==> src/rtl/m_pcpi_issuer_if.sv <==
// Signal bundle between the core-side issuer, the core request/response ports and
// the PCPI coprocessor bus. "master" is the issuer, "slave" is its environment.
interface m_pcpi_issuer_if;
  logic        req_valid;
  logic        req_ready;
  logic [31:0] req_insn;
  logic [31:0] req_rs1;
  logic [31:0] req_rs2;

  logic        pcpi_valid;
  logic [31:0] pcpi_insn;
  logic [31:0] pcpi_rs1;
  logic [31:0] pcpi_rs2;
  logic        pcpi_wr;
  logic [31:0] pcpi_rd;
  logic        pcpi_busy;
  logic        pcpi_ready;

  logic        rsp_valid;
  logic        rsp_ready;
  logic        rsp_wr;
  logic [31:0] rsp_rd;
  logic        rsp_trap;

  modport master (
    input  req_valid, req_insn, req_rs1, req_rs2,
    output req_ready,
    output pcpi_valid, pcpi_insn, pcpi_rs1, pcpi_rs2,
    input  pcpi_wr, pcpi_rd, pcpi_busy, pcpi_ready,
    output rsp_valid, rsp_wr, rsp_rd, rsp_trap,
    input  rsp_ready
  );

  modport slave (
    output req_valid, req_insn, req_rs1, req_rs2,
    input  req_ready,
    input  pcpi_valid, pcpi_insn, pcpi_rs1, pcpi_rs2,
    output pcpi_wr, pcpi_rd, pcpi_busy, pcpi_ready,
    input  rsp_valid, rsp_wr, rsp_rd, rsp_trap,
    output rsp_ready
  );
endinterface

==> src/rtl/m_pcpi_issuer.sv <==
// Core-side PCPI initiator for RV32M: pre-decodes one request, drives it onto the PCPI
// bus until the coprocessor completes, and returns the result or a trap to the core.
module m_pcpi_issuer #(
  parameter int unsigned TIMEOUT_CYCLES = 16,
  parameter int unsigned CNT_W          = 5
) (
  input logic             clk,
  input logic             reset,
  m_pcpi_issuer_if.master bus_io
);

  typedef enum logic [1:0] {StIdle, StIssue, StResp} state_e;

  state_e             state_q, state_d;
  logic [31:0]        insn_q, insn_d;
  logic [31:0]        rs1_q, rs1_d;
  logic [31:0]        rs2_q, rs2_d;
  logic [31:0]        rd_q, rd_d;
  logic               wr_q, wr_d;
  logic               trap_q, trap_d;
  logic [CNT_W-1:0]   cnt_q, cnt_d;
  logic               legal;
  logic               timeout;

  assign legal   = (bus_io.req_insn[6:0] == 7'b0110011) &&
                   (bus_io.req_insn[31:25] == 7'b0000001);
  assign timeout = !bus_io.pcpi_busy && (cnt_q == CNT_W'(TIMEOUT_CYCLES - 1));

  always_comb begin
    state_d = state_q;
    insn_d  = insn_q;
    rs1_d   = rs1_q;
    rs2_d   = rs2_q;
    rd_d    = rd_q;
    wr_d    = wr_q;
    trap_d  = trap_q;
    cnt_d   = cnt_q;
    unique case (state_q)
      StIdle: begin
        cnt_d = '0;
        if (bus_io.req_valid) begin
          insn_d = bus_io.req_insn;
          rs1_d  = bus_io.req_rs1;
          rs2_d  = bus_io.req_rs2;
          rd_d   = '0;
          wr_d   = 1'b0;
          if (legal) begin
            trap_d  = 1'b0;
            state_d = StIssue;
          end else begin
            trap_d  = 1'b1;
            state_d = StResp;
          end
        end
      end
      StIssue: begin
        // Completion takes priority over a timeout landing in the same cycle.
        if (bus_io.pcpi_ready) begin
          rd_d    = bus_io.pcpi_rd;
          wr_d    = bus_io.pcpi_wr;
          trap_d  = 1'b0;
          state_d = StResp;
        end else if (timeout) begin
          rd_d    = '0;
          wr_d    = 1'b0;
          trap_d  = 1'b1;
          state_d = StResp;
        end else begin
          cnt_d = bus_io.pcpi_busy ? '0 : cnt_q + CNT_W'(1);
        end
      end
      StResp: begin
        if (bus_io.rsp_ready) begin
          state_d = StIdle;
        end
      end
      default: state_d = StIdle;
    endcase
  end

  always_ff @(posedge clk) begin
    if (reset) begin
      state_q <= StIdle;
      insn_q  <= '0;
      rs1_q   <= '0;
      rs2_q   <= '0;
      rd_q    <= '0;
      wr_q    <= 1'b0;
      trap_q  <= 1'b0;
      cnt_q   <= '0;
    end else begin
      state_q <= state_d;
      insn_q  <= insn_d;
      rs1_q   <= rs1_d;
      rs2_q   <= rs2_d;
      rd_q    <= rd_d;
      wr_q    <= wr_d;
      trap_q  <= trap_d;
      cnt_q   <= cnt_d;
    end
  end

  assign bus_io.req_ready  = (state_q == StIdle);
  assign bus_io.pcpi_valid = (state_q == StIssue);
  assign bus_io.pcpi_insn  = insn_q;
  assign bus_io.pcpi_rs1   = rs1_q;
  assign bus_io.pcpi_rs2   = rs2_q;
  assign bus_io.rsp_valid  = (state_q == StResp);
  assign bus_io.rsp_wr     = wr_q;
  assign bus_io.rsp_rd     = rd_q;
  assign bus_io.rsp_trap   = trap_q;

endmodule

==> src/flat_wrapper.sv <==
// flat-port wrapper written by rule: the top's interface ports become plain ports
module m_pcpi_issuer_flat 
#(
  parameter int unsigned TIMEOUT_CYCLES = 16,
  parameter int unsigned CNT_W          = 5
)
  (clk, reset, bus_io_req_valid, bus_io_req_insn, bus_io_req_rs1, bus_io_req_rs2, bus_io_req_ready, bus_io_pcpi_valid, bus_io_pcpi_insn, bus_io_pcpi_rs1, bus_io_pcpi_rs2, bus_io_pcpi_wr, bus_io_pcpi_rd, bus_io_pcpi_busy, bus_io_pcpi_ready, bus_io_rsp_valid, bus_io_rsp_wr, bus_io_rsp_rd, bus_io_rsp_trap, bus_io_rsp_ready);
  m_pcpi_issuer_if bus_io_i ();
  input logic clk;
  input logic reset;
  input wire logic [$bits(bus_io_i.req_valid)-1:0] bus_io_req_valid;
  input wire logic [$bits(bus_io_i.req_insn)-1:0] bus_io_req_insn;
  input wire logic [$bits(bus_io_i.req_rs1)-1:0] bus_io_req_rs1;
  input wire logic [$bits(bus_io_i.req_rs2)-1:0] bus_io_req_rs2;
  output wire logic [$bits(bus_io_i.req_ready)-1:0] bus_io_req_ready;
  output wire logic [$bits(bus_io_i.pcpi_valid)-1:0] bus_io_pcpi_valid;
  output wire logic [$bits(bus_io_i.pcpi_insn)-1:0] bus_io_pcpi_insn;
  output wire logic [$bits(bus_io_i.pcpi_rs1)-1:0] bus_io_pcpi_rs1;
  output wire logic [$bits(bus_io_i.pcpi_rs2)-1:0] bus_io_pcpi_rs2;
  input wire logic [$bits(bus_io_i.pcpi_wr)-1:0] bus_io_pcpi_wr;
  input wire logic [$bits(bus_io_i.pcpi_rd)-1:0] bus_io_pcpi_rd;
  input wire logic [$bits(bus_io_i.pcpi_busy)-1:0] bus_io_pcpi_busy;
  input wire logic [$bits(bus_io_i.pcpi_ready)-1:0] bus_io_pcpi_ready;
  output wire logic [$bits(bus_io_i.rsp_valid)-1:0] bus_io_rsp_valid;
  output wire logic [$bits(bus_io_i.rsp_wr)-1:0] bus_io_rsp_wr;
  output wire logic [$bits(bus_io_i.rsp_rd)-1:0] bus_io_rsp_rd;
  output wire logic [$bits(bus_io_i.rsp_trap)-1:0] bus_io_rsp_trap;
  input wire logic [$bits(bus_io_i.rsp_ready)-1:0] bus_io_rsp_ready;
  assign bus_io_i.req_valid = bus_io_req_valid;
  assign bus_io_i.req_insn = bus_io_req_insn;
  assign bus_io_i.req_rs1 = bus_io_req_rs1;
  assign bus_io_i.req_rs2 = bus_io_req_rs2;
  assign bus_io_req_ready = bus_io_i.req_ready;
  assign bus_io_pcpi_valid = bus_io_i.pcpi_valid;
  assign bus_io_pcpi_insn = bus_io_i.pcpi_insn;
  assign bus_io_pcpi_rs1 = bus_io_i.pcpi_rs1;
  assign bus_io_pcpi_rs2 = bus_io_i.pcpi_rs2;
  assign bus_io_i.pcpi_wr = bus_io_pcpi_wr;
  assign bus_io_i.pcpi_rd = bus_io_pcpi_rd;
  assign bus_io_i.pcpi_busy = bus_io_pcpi_busy;
  assign bus_io_i.pcpi_ready = bus_io_pcpi_ready;
  assign bus_io_rsp_valid = bus_io_i.rsp_valid;
  assign bus_io_rsp_wr = bus_io_i.rsp_wr;
  assign bus_io_rsp_rd = bus_io_i.rsp_rd;
  assign bus_io_rsp_trap = bus_io_i.rsp_trap;
  assign bus_io_i.rsp_ready = bus_io_rsp_ready;
  m_pcpi_issuer #(.TIMEOUT_CYCLES(TIMEOUT_CYCLES), .CNT_W(CNT_W)) u_core (.clk(clk), .reset(reset), .bus_io(bus_io_i));
endmodule
==> config.mk <==
export PLATFORM = ihp-sg13g2
export DESIGN_NAME = m_pcpi_issuer_flat
export DESIGN_NICKNAME = d
export VERILOG_FILES = /design/src/rtl/m_pcpi_issuer_if.sv /design/src/rtl/m_pcpi_issuer.sv /design/src/flat_wrapper.sv
export SDC_FILE = /design/constraint.sdc
export NUM_CORES = 1
export LEC_CHECK = 0
export BUFFER_PORTS_ARGS = -buffer_cell sg13g2_buf_2
export CAP_MARGIN = 20
export CORE_AREA = 20 20 213 139
export DETAILED_ROUTE_END_ITERATION = 6
export DIE_AREA = 0 0 233 159
export HOLD_SLACK_MARGIN = 0.15
export PLACE_DENSITY = 0.81
export SLEW_MARGIN = 20
export SYNTH_ARGS = -nofsm -noshare
export SYNTH_HDL_FRONTEND = slang
export SYNTH_SLANG_ARGS = --single-unit
export TNS_END_PERCENT = 50
==> constraint.sdc <==
create_clock -name clk -period 1.7 [get_ports clk]
set_clock_uncertainty 0.2 [all_clocks]
set_input_delay 0.17 -clock clk [delete_from_list [all_inputs] [get_ports clk]]
set_output_delay 0.17 -clock clk [all_outputs]
set_load 0.005 [all_outputs]
# After elaboration in Yosys (flattened, before gate mapping)
# Cells that the tools add are included.
[word_totals]
regBits = 137
[classes]
add_sub_neg = 1
eq_ne = 10
mux = 23
reduce_logical = 9
[op_table]
columns = ["op", "count"]
rows = [
  ["32-bit two-way mux", 3],
  ["32-bit one-hot mux with 2 select lines", 1],
  ["5-bit two-way mux", 3],
  ["2-bit two-way mux", 5],
  ["5-bit one-hot mux with 2 select lines", 1],
  ["3-bit AND reduction", 3],
  ["7-bit by 1-bit == test with 1-bit output, second input constant", 1],
  ["7-bit by 6-bit == test with 1-bit output, second input constant", 1],
  ["1-bit two-way mux", 7],
  ["2-bit inequality test, second input constant", 3],
  ["2-bit one-hot mux with 3 select lines", 1],
  ["5-bit by 1-bit adder with 5-bit output, second input constant", 1],
  ["5-bit by 4-bit == test with 1-bit output, second input constant", 1],
  ["1-bit one-hot mux with 2 select lines", 2],
  ["3-bit by 1-bit inequality test with 1-bit output, second input constant", 1],
  ["2-bit by 1-bit == test with 1-bit output, second input constant", 1],
  ["2-bit == test, second input constant", 1],
  ["1-bit logical AND", 2],
  ["2-bit logical NOT", 1],
  ["2-bit by 1-bit inequality test with 1-bit output, second input constant", 1],
  ["2-bit AND reduction", 1],
  ["2-bit nonzero test", 1],
  ["1-bit logical NOT", 1],
]

# Longest topological paths before layout
# Gate-level depths: netlist of run 1.
[logic_depth]
word_depth = 5
mapped_depth = 9

# Least setup slack after synthesis of run 1
# OpenSTA, ideal clock, no wires.
[synth_timing]
path_type = "reg-to-reg"
startpoint = "reg u_core.cnt_q[2]"
endpoint = "reg u_core.rd_q[0] (netlist: u_core.bus_io.rsp_rd[0])"
setup_ns = 0.124
t_arrival_ns = 0.885
required_time_ns = 1.376
path_slack_ns = 0.491
path_stages_with_launch = 9
path_buffers = 3
period_less_slack_ns = 1.209
cell_sequence = "dfrbpq_1 > and4_1 > buf_8 > a21o_2 > a21oi_2 > buf_8 > buf_16 > a22oi_1 > nor2_1"
[synth_via]
elab_chain_cells = 4
[synth_lines]
columns = ["element", "line", "text"]
rows = [
  ["start: declaration", "m_pcpi_issuer.sv:21", "logic [CNT_W-1:0] cnt_q, cnt_d;"],
  ["start signal: assignment", "m_pcpi_issuer.sv:99", "cnt_q <= cnt_d;"],
  ["5-bit by 4-bit == test with 1-bit output", "m_pcpi_issuer.sv:27", "assign timeout = !bus_io.pcpi_busy && (cnt_q == CNT_W'(TIMEOUT_CYCLES - 1));"],
  ["1-bit logical AND", "m_pcpi_issuer.sv:27", ""],
  ["3-bit by 1-bit inequality test with 1-bit output (no line)", "n/a", ""],
  ["3-bit AND reduction (no line)", "n/a", ""],
  ["end signal: assignment", "m_pcpi_issuer.sv:96", "rd_q <= rd_d;"],
  ["end: declaration", "m_pcpi_issuer.sv:18", "logic [31:0] rd_q, rd_d;"],
]
# Every way passes these cells.
# A chain may end at the register's enable or synchronous reset.

# Worst setup path after layout of run 1
[layout_timing]
startpoint = "in reset"
endpoint = "reg u_core.insn_q[29] (netlist: u_core.bus_io.pcpi_insn[29])"
[layout_rtl]
columns = ["element", "line", "text"]
rows = [
  ["start: declaration", "flat_wrapper.sv:10", "input logic reset;"],
  ["end signal: assignment", "m_pcpi_issuer.sv:93", "insn_q <= insn_d;"],
  ["end: declaration", "m_pcpi_issuer.sv:15", "logic [31:0] insn_q, insn_d;"],
]
# No word-level cell between the ends.

==> flow_summary_export.csv, run 1 <==
group,metric,value,unit
power_and_ir_drop,peakVddDrop,6.89,mV
finish,final_cells,1336,
placed_design,place_inst,1031,
placed_design,placed_area,14100,sq um
clock_network,cts.sinks,137,
finish,fin_nets,1464,
yosys,yosysSeqAreaShare,0.624,
route,metal3_wirelength,18300,um
sta,rsz0062_at_grt,"no",
sta,setup_ws,0.0141,ns
clock_network,clkLatencyLatePin,0.36,ns
finish,syn2layout_area_growth,83.5,%
status,outcome,"finished, violations left",
sta,whs,0.111,ns
clock_network,cts_tree,"built",
global_routing,antenna_found_initial,0,
route,dr_wl_metal4,5170,um
yosys,synthTopCellsByArea,"dfrbpq_1 (62%), nand2_1 (13%), a21oi_1 (8.6%)",
yosys,synthXorXnorAreaFrac,0,
placed_design,port-buffer-count,267,
global_routing,grt_pass1_vias,7635,
placed_design,gp_congestion,0.602,
sta,slew_headroom,0.870,
yosys,syn_inst,594,
clock_network,cts-root-buf,"buf_8",
global_routing,grt_pass1_wl,64200,um
yosys,ys.flop_type,"dfrbpq_1",
critical_path,arrival,1.74,ns
global_routing,grt_max_degree,17,
sta,fin_crit,1.69,ns
finish,insertedDiodeCount,0,
critical_path,required,1.75,ns
yosys,synth_top_area_cell,"dfrbpq_1",
sta,slew_viol_final,0,
critical_path,crit_path_end_kind,"flip-flop",
sta,tns,0,ns
floorplan,die_w,233,um
floorplan,start_util,0.493,
route,antenna_left,0,
critical_path,start_kind,"primary input",
placed_design,place_ws,0.161,ns
yosys,yosys.area_share.simple,0.185,
route,via_per_inst,6.07,
yosys,synth_warnings,1,
sta,drv_fanout,1,
route,wl,46900,um
sta,post-route-period-util,0.992,
yosys,avgSynthCellArea,18.1,sq um
sta,tightest_slew,0.327,ns
yosys,yosysUniqueCellTypes,29,
clock_network,htreeDepth,5,
route,drt_first_pass_iters,4,
floorplan,taps,0,
placed_design,post-dp-hpwl,23100,um
clock_network,cts-buffers-inserted,49,
floorplan,core.rowCount,30,
power_and_ir_drop,cellLeakagePower,372,nW
run,cap_viol_max_count,0,
floorplan,core_area,21800,sq um
clock_network,clk_pin_slew_worst_paths,0.03,ns
yosys,ys_ff_latch,137,
yosys,syn_area,10800,sq um
route,routed-via-count,8116,
yosys,synth_compound_area_frac,0.128,
finish,drive_gt1_frac,0.254,
sta,max_clock_freq,0.593,GHz
finish,multi_input_area,3380,sq um
power_and_ir_drop,p_per_area,491,nW/um^2
route,wire_per_inst,35.1,um
critical_path,worstSetupPathType,"in2reg",
clock_network,cts_buffer_depth,3,
route,wl_metal2,23300,um
sta,finalHoldViolations,0,
floorplan,die-height,159,um
global_routing,overflow,0,
finish,final_cell_mix,"buf_2 (276), dlygate4sd3_1 (244), nand2_1 (197)",
critical_path,cp_max_fo,8,
floorplan,fp.dieArea,37000,sq um
min_path,hp-class,"reg2reg",
global_routing,track_usage,0.155,
finish,layout_commonest_cell,"buf_2",
status,violations,"max-fanout violations",
finish,nFillCells,534,
finish,register_area,6710,sq um
yosys,synth_top_area_frac,0.624,
floorplan,io_pins,268,
yosys,synth_comb_area_leader,"simple AND/OR/NAND/NOR gates",
yosys,synth_mux_area_frac,0,
route,drc,0,
sta,setup_viol_count_final,0,
route,first_iter_violations,959,
finish,final_cell_area,19700,sq um
-- power by group --
group | total [mW] | internal (mW) | switching (mW)
registers | 4.58 | 4.52 | 0.0575
logic | 0.978 | 0.529 | 0.448
clock network | 4.14 | 2.81 | 1.34
total | 9.70 | 7.86 | 1.84
-- metrics by stage --
| step | total power, mW | utilization |
|---|---|---|
| 3_5_place_dp | 5.12 | 0.648 |
| 4_1_cts | 9.40 | 0.883 |
| 2_1_floorplan | 4.85 | - |
| 6_report | 9.70 | 0.904 |
| 3_3_place_gp | 5.11 | 0.648 |
| 5_1_grt | 9.89 | 0.904 |
-- path summary, 6_finish.rpt --
| path | start | end | slack [ns] | cells after the start |
|---|---|---|---|---|
| max | reset | u_core.bus_io.pcpi_insn[29]$_SDFFE_PP0P_ | 0.01 | 7 |
| min | u_core.bus_io.pcpi_rs2[8]$_SDFFE_PP0P_ | u_core.bus_io.pcpi_rs2[8]$_SDFFE_PP0P_ | 0.11 | 2 |
| max reg2reg | u_core.cnt_q[1]$_SDFFE_PP0P_ | u_core.bus_io.rsp_rd[20]$_SDFFE_PP0P_ | 0.02 | 7 |
| min reg2reg | u_core.bus_io.pcpi_rs2[8]$_SDFFE_PP0P_ | u_core.bus_io.pcpi_rs2[8]$_SDFFE_PP0P_ | 0.11 | 2 |
-- synthesized netlist by cell type, types with 3 or more instances --
cell,number
nand2_1,198
dfrbpq_1,137
a21oi_1,102
nor2_1,36
a22oi_1,34
buf_1,21
buf_2,11
buf_8,8
buf_4,5
inv_1,4
nand3b_1,4
nor3_1,4
o21ai_1,4
buf_16,3
nor2b_1,3
-- cells by family after synthesis --
family	after synthesis
AND/OR/NAND/NOR	261
other	1
AO/OA/AOI/OAI	143
flip-flops	137
buffers and inverters	52
-- state kept, by name (all words and copies together) (netlist names) --
register / count
u_core.bus_io.rsp_wr: 1
u_core.cnt_q: 5
u_core.bus_io.pcpi_rs1: 32
u_core.state_q: 2
u_core.bus_io.rsp_trap: 1
u_core.bus_io.rsp_rd: 32
u_core.bus_io.pcpi_rs2: 32
u_core.bus_io.pcpi_insn: 32
-- area by class of cell --
| cell class | instances | share of cell area |
|---|---|---|
| timing repair buffer | 596 | 0.359 |
| sequential | 137 | 0.340 |
| multi-input combinational | 404 | 0.171 |
| clock buffer | 49 | 0.0762 |
| tie | 137 | 0.0504 |
| clock inverter | 9 | 0.00248 |
| inverter | 4 | 0.00110 |
-- metal layers --
| metal | global-route usage | part of all wire |
|---|---|---|
| Metal5 | 0 | 0.00036 |
| Metal4 | 0.0172 | 0.11 |
| Metal3 | 0.211 | 0.39 |
| Metal2 | 0.416 | 0.50 |
-- critical path, cell delays in order --
cell,delay [ns]
dlygate4sd3_1,0.35
buf_2,0.13
buf_2,0.13
buf_1,0.20
buf_1,0.26
a21oi_1,0.09
dlygate4sd3_1,0.41
-- what timing repair did --
action,in CTS,in global routing
setup endpoints to repair,0,38
setup buffers,0,3
resized for setup,0,10
hold buffers,219,25
endpoints found under the hold margin,137,25
No activity file was read; power rests on OpenSTA's default activity.
==> run 2, diff against run 1 <==
- CORE_AREA: 20 20 213 139 -> 20 20 205 135
- DIE_AREA: 0 0 233 159 -> 0 0 225 155
- PLACE_DENSITY: 0.81 -> 0.87
- clock period: 1.7 -> 1.95 ns (I/O delays scaled with it)
==> run 2 against run 1 <==
  * The run ends with max-fanout violations, negative setup slack unresolved
  * Core utilization rose by 7.0 points
  * Worst hold slack improved by 0.024 ns
  * Combinational power fell by 8.2%
  * Sequential power fell by 13%
  * Via count rose by 11%
  * Sequential share of layout area barely moved
  * Critical endpoint is now u_core.bus_io.pcpi_rs2[23]$_SDFFE_PP0P_
  * Largest cell class unchanged
==> flow_summary_export.csv, run 2 (synthesis gave the netlist of run 1 again) <==
group,metric,value,unit
clock_network,clk_pin_slew_worst_paths,0.03,ns
global_routing,overflow,0,
min_path,hp-class,"reg2reg",
sta,setup_ws,-0.0987,ns
clock_network,cts_buffer_depth,3,
placed_design,gp_congestion,0.607,
finish,final_cell_mix,"buf_2 (285), dlygate4sd3_1 (247), nand2_1 (198)",
route,routed-via-count,9019,
sta,finalHoldViolations,0,
floorplan,core_area,20300,sq um
sta,slew_headroom,0.846,
status,outcome,"finished, violations left",
sta,tns,-0.687,ns
power_and_ir_drop,power.internal,6.85,mW
run,cap_viol_max_count,0,
floorplan,core.rowCount,29,
floorplan,fp.dieArea,34900,sq um
critical_path,start_kind,"flip-flop",
power_and_ir_drop,peakVddDrop,7.84,mV
route,dr_wl_metal4,11000,um
sta,fin_crit,2.05,ns
critical_path,arrival,2.10,ns
placed_design,place_inst,1021,
clock_network,cts-buffers-inserted,49,
finish,layout_commonest_cell,"buf_2",
route,wl,56500,um
route,via_per_inst,6.79,
finish,insertedDiodeCount,0,
floorplan,io_pins,268,
finish,final_cells,1329,
sta,drv_fanout,1,
sta,setup_viol_count_final,22,
route,metal3_wirelength,21400,um
sta,tightest_slew,0.386,ns
power_and_ir_drop,switching_share,0.207,
clock_network,cts-root-buf,"buf_8",
route,drc,0,
power_and_ir_drop,cellLeakagePower,317,nW
global_routing,track_usage,0.178,
sta,slew_viol_final,0,
finish,nFillCells,202,
placed_design,port-buffer-count,267,
route,antenna_left,0,
floorplan,start_util,0.531,
critical_path,cp_max_fo,8,
critical_path,crit_path_end_kind,"flip-flop",
floorplan,taps,0,
placed_design,placed_area,14000,sq um
critical_path,worstSetupPathType,"reg2reg",
route,first_iter_violations,1406,
route,wire_per_inst,42.5,um
power_and_ir_drop,p_switching,1.79,mW
global_routing,grt_pass1_vias,7976,
route,drt_first_pass_iters,6,
critical_path,required,2.00,ns
global_routing,grt_pass1_wl,67900,um
power_and_ir_drop,power_frac_comb,0.104,
clock_network,clkLatencyLatePin,0.37,ns
clock_network,htreeDepth,5,
power_and_ir_drop,clockPowerShare,0.433,
finish,drive_gt1_frac,0.260,
sta,max_clock_freq,0.488,GHz
finish,fin_nets,1457,
global_routing,grt_max_degree,17,
route,wl_metal2,23500,um
placed_design,post-dp-hpwl,23100,um
finish,post-route-util,0.974,
finish,final_cell_area,19700,sq um
finish,syn2layout_area_growth,83.4,%
sta,rsz0062_at_grt,"yes",
power_and_ir_drop,power_frac_seq,0.463,
floorplan,die_w,225,um
global_routing,antenna_found_initial,0,
floorplan,die-height,155,um
clock_network,cts_tree,"built",
power_and_ir_drop,p_per_area,438,nW/um^2
sta,post-route-period-util,1.05,
status,violations,"max-fanout violations, negative setup slack",
clock_network,cts.sinks,137,
-- run 2: changes by cell type in the layout (fill, tap and decap cells not counted), sizes merged --
cell         delta
buf            -11
dlygate4sd2     +1
dlygate4sd3     +3
-- run 2: final timing paths --
path	start	endpoint	slack (ns)	cells after the start
max	u_core.state_q[1]$_SDFFE_PP0P_	u_core.bus_io.pcpi_rs2[23]$_SDFFE_PP0P_	-0.1	7
min	u_core.bus_io.pcpi_rs1[27]$_SDFFE_PP0P_	u_core.bus_io.pcpi_rs1[27]$_SDFFE_PP0P_	0.14	2
max reg2reg	u_core.state_q[1]$_SDFFE_PP0P_	u_core.bus_io.pcpi_rs2[23]$_SDFFE_PP0P_	-0.1	7
min reg2reg	u_core.bus_io.pcpi_rs1[27]$_SDFFE_PP0P_	u_core.bus_io.pcpi_rs1[27]$_SDFFE_PP0P_	0.14	2
-- run 2: stage by stage --
stage,hold WS [ns],setup slack (ns),power (mW)
floorplan,0.0645,0.741,4.23
global placement,0.0813,0.510,4.44
detailed placement,0.0888,0.432,4.46
CTS,-0.171,0.0250,8.16
global route,0.151,-0.119,8.73
finish,0.135,-0.0987,8.63
-- run 2: final cells by class --
type,instances,area [sq um],area share
tie,137,994,0.0504
clock buffer,49,1500,0.0762
inverter,4,21.8,0.00110
clock inverter,9,49.0,0.00248
multi-input combinational,404,3390,0.172
timing repair buffer,589,7060,0.358
sequential,137,6710,0.340
-- run 2: critical path, stage by stage (launching register included) --
cell	delay, ns
dfrbpq_1	0.23
nor2_2	0.12
and2_2	0.21
buf_2	0.15
nand2_1	0.06
dlygate4sd3_1	0.41
a21oi_1	0.12
dlygate4sd3_1	0.42
-- run 2: power by group through the flow --
stage                     combinational [mW]  clock [mW]  sequential (mW)
after floorplan                        0.222           0             4.01
after global placement                 0.434           0             4.01
after detailed placement               0.445           0             4.01
after CTS                              0.703        3.48             3.99
after global routing                   0.926        3.80             4.00
final                                  0.898        3.73             4.00
-- run 2: layer usage --
layer | part of all wire | up-vias | track usage
Metal1 | - | 3419 | -
Metal2 | 0.42 | 4310 | 0.445
Metal3 | 0.38 | 1208 | 0.250
Metal4 | 0.19 | 82 | 0.0403
Metal5 | 0.012 | - | 0.00414
-- run 2: repair_timing --
item	in CTS	in global routing
resized for setup	0	25
hold endpoints to repair	137	30
hold buffers	218	30
setup buffers	0	2
endpoints found under the setup margin	0	64
==> run 3, diff against run 2 <==
- RECOVER_POWER: unset -> 25
==> run 3 against run 2 <==
  * The run still ends with max-fanout violations, negative setup slack unresolved
  * Final cell count stayed put
  * Global-route usage stayed put
  * Core utilization is 0.59 points lower
  * Die area stayed put
  * Register-to-register slack hardly changed
  * First-iteration DRC count is 2.3% lower
  * Clock power hardly changed
==> flow_summary_export.csv, run 3 (synthesis gave the netlist of run 1 again) <==
group,metric,value,unit
sta,fin_crit,2.06,ns
global_routing,grtUsagemetal2,0.445,
sta,slew_viol_final,0,
clock_network,htreeDepth,5,
floorplan,start_util,0.531,
global_routing,antenna_found_initial,0,
power_and_ir_drop,p_switching,1.78,mW
route,wire_per_inst,42.5,um
route,first_iter_violations,1373,
critical_path,worstSetupPathType,"reg2reg",
placed_design,gp_congestion,0.607,
power_and_ir_drop,clockPowerShare,0.433,
placed_design,post-dp-hpwl,23100,um
floorplan,fp.dieArea,34900,sq um
global_routing,track_usage,0.178,
finish,syn2layout_area_growth,82.3,%
floorplan,die_w,225,um
power_and_ir_drop,power_frac_comb,0.103,
route,routed-via-count,9058,
clock_network,cts-root-buf,"buf_8",
finish,insertedDiodeCount,0,
global_routing,metal4_usage,0.0403,
critical_path,crit_family,"buffers and inverters",
finish,drive_gt1_frac,0.210,
critical_path,cp_max_fo,8,
global_routing,grt_pass1_wl,67900,um
finish,fin_nets,1457,
clock_network,cts.sinks,137,
critical_path,start_kind,"flip-flop",
critical_path,required,2.00,ns
min_path,hold_depth,2,
route,via_per_inst,6.82,
global_routing,metal3_usage,0.250,
critical_path,crit_buf_inv,3,
critical_path,cp_common_cell,"dlygate4sd3_1",
critical_path,crit_cells,7,
placed_design,port-buffer-count,267,
route,drt_first_pass_iters,5,
power_and_ir_drop,peakVddDrop,7.98,mV
power_and_ir_drop,switching_share,0.206,
placed_design,place_ws,0.432,ns
status,violations,"max-fanout violations, negative setup slack",
route,antenna_left,0,
sta,rsz0062_at_grt,"yes",
global_routing,grt.busiest_layer,"Metal2",
critical_path,crit_path_end_kind,"flip-flop",
clock_network,clkLatencyLatePin,0.37,ns
critical_path,r2r_setup_slack,-0.11,ns
finish,layout_commonest_cell,"dlygate4sd3_1",
run,cap_viol_max_count,0,
sta,max_clock_freq,0.486,GHz
sta,tightest_slew,0.391,ns
power_and_ir_drop,p_per_area,439,nW/um^2
global_routing,overflow,0,
clock_network,cts_buffer_depth,3,
critical_path,crit_start,"u_core.state_q[0]$_SDFFE_PP0P_",
sta,setup_ws,-0.106,ns
power_and_ir_drop,power_frac_seq,0.465,
critical_path,worstReg2RegEnd,"u_core.bus_io.pcpi_rs2[23]$_SDFFE_PP0P_",
status,outcome,"finished, violations left",
global_routing,grt_max_degree,17,
route,wl,56500,um
clock_network,cts_tree,"built",
clock_network,clk_pin_slew_worst_paths,0.03,ns
finish,post-route-util,0.968,
floorplan,core.rowCount,29,
min_path,hp-class,"reg2reg",
power_and_ir_drop,cellLeakagePower,312,nW
floorplan,die-height,155,um
clock_network,cts-buffers-inserted,49,
critical_path,arrival,2.11,ns
critical_path,max_stage_delay,0.42,ns
floorplan,core_area,20300,sq um
power_and_ir_drop,power.internal,6.84,mW
floorplan,io_pins,268,
route,drc,0,
sta,post-route-period-util,1.05,
sta,finalHoldViolations,0,
sta,setup_viol_count_final,24,
floorplan,taps,0,
critical_path,crit_chain,"nor2_2 -> and2_2 -> buf_2 -> nand2_1 -> dlygate4sd3_1 -> a21oi_1 -> dlygate4sd3_1",
sta,drv_fanout,1,
critical_path,slowest_stage,"dlygate4sd3_1",
finish,final_cell_mix,"dlygate4sd3_1 (247), buf_2 (219), nand2_1 (198)",
critical_path,crit_end,"u_core.bus_io.pcpi_rs2[23]$_SDFFE_PP0P_",
global_routing,grt_pass1_vias,7976,
critical_path,r2r-start,"u_core.state_q[0]$_SDFFE_PP0P_",
sta,slew_headroom,0.844,
critical_path,reg2reg_depth,7,
run 3: cell type report:
type                       count  area [sq um]
fill                         260           646
sequential                   137          6710
timing repair buffer         589          6940
tie                          137           994
multi-input combinational    404          3390
clock inverter                 9          49.0
inverter                       4          21.8
clock buffer                  49          1500
run 3: per-layer routing:
metal / share of wire / routed length (um) / up-vias
Metal1: - / - / 3421
Metal2: 0.41 / 23100 / 4269
Metal5: 0.015 / 862 / -
Metal3: 0.38 / 21300 / 1250
Metal4: 0.20 / 11300 / 118
run 3: worst reg2reg max path, delay by kind of cell, from the launching register on:
kind,cells,stage delay [ns]
buf+inv,3,0.99
simple gates,3,0.39
flops,1,0.23
compound gates,1,0.13
run 3: through the flow:
stage | total power, mW | cell area (sq um) | TNS (ns) | std cells | hold slack, ns
finish | 8.61 | 19600 | -0.670 | 1329 | 0.140
global route | 8.72 | 19600 | -1.19 | 1329 | 0.153
CTS | 8.16 | 19200 | 0 | 1297 | -0.171
floorplan | 4.23 | 11700 | 0 | 730 | 0.0645
global placement | 4.44 | 14000 | 0 | 1021 | 0.0813
detailed placement | 4.46 | 14000 | 0 | 1021 | 0.0888
run 3: worst min path at each step:
stage | slack (ns) | from | end
after global placement | 0.08 | u_core.cnt_q[4]$_SDFFE_PP0P_ | u_core.cnt_q[4]$_SDFFE_PP0P_
final | 0.14 | u_core.bus_io.rsp_rd[19]$_SDFFE_PP0P_ | u_core.bus_io.rsp_rd[19]$_SDFFE_PP0P_
after detailed placement | 0.09 | u_core.bus_io.pcpi_rs2[9]$_SDFFE_PP0P_ | u_core.bus_io.pcpi_rs2[9]$_SDFFE_PP0P_
after floorplan | 0.06 | u_core.cnt_q[4]$_SDFFE_PP0P_ | u_core.cnt_q[4]$_SDFFE_PP0P_
after CTS | -0.17 | bus_io_req_rs2[27] | u_core.bus_io.pcpi_rs2[27]$_SDFFE_PP0P_
after global routing | 0.15 | u_core.bus_io.pcpi_rs1[26]$_SDFFE_PP0P_ | u_core.bus_io.pcpi_rs1[26]$_SDFFE_PP0P_
run 3: what timing repair did:
item                       CTS  global route
hold buffers               218            30
setup endpoints to repair    0            64
resized for setup            0            25
hold endpoints to repair   137            30
setup buffers                0             2
run 3: power by group through the flow:
stage	combinational [mW]	sequential [mW]	clock (mW)
6_report	0.886	4.00	3.73
5_1_grt	0.915	4.00	3.80
4_1_cts	0.703	3.99	3.48
3_5_place_dp	0.445	4.01	0
3_3_place_gp	0.434	4.01	0
2_1_floorplan	0.222	4.01	0
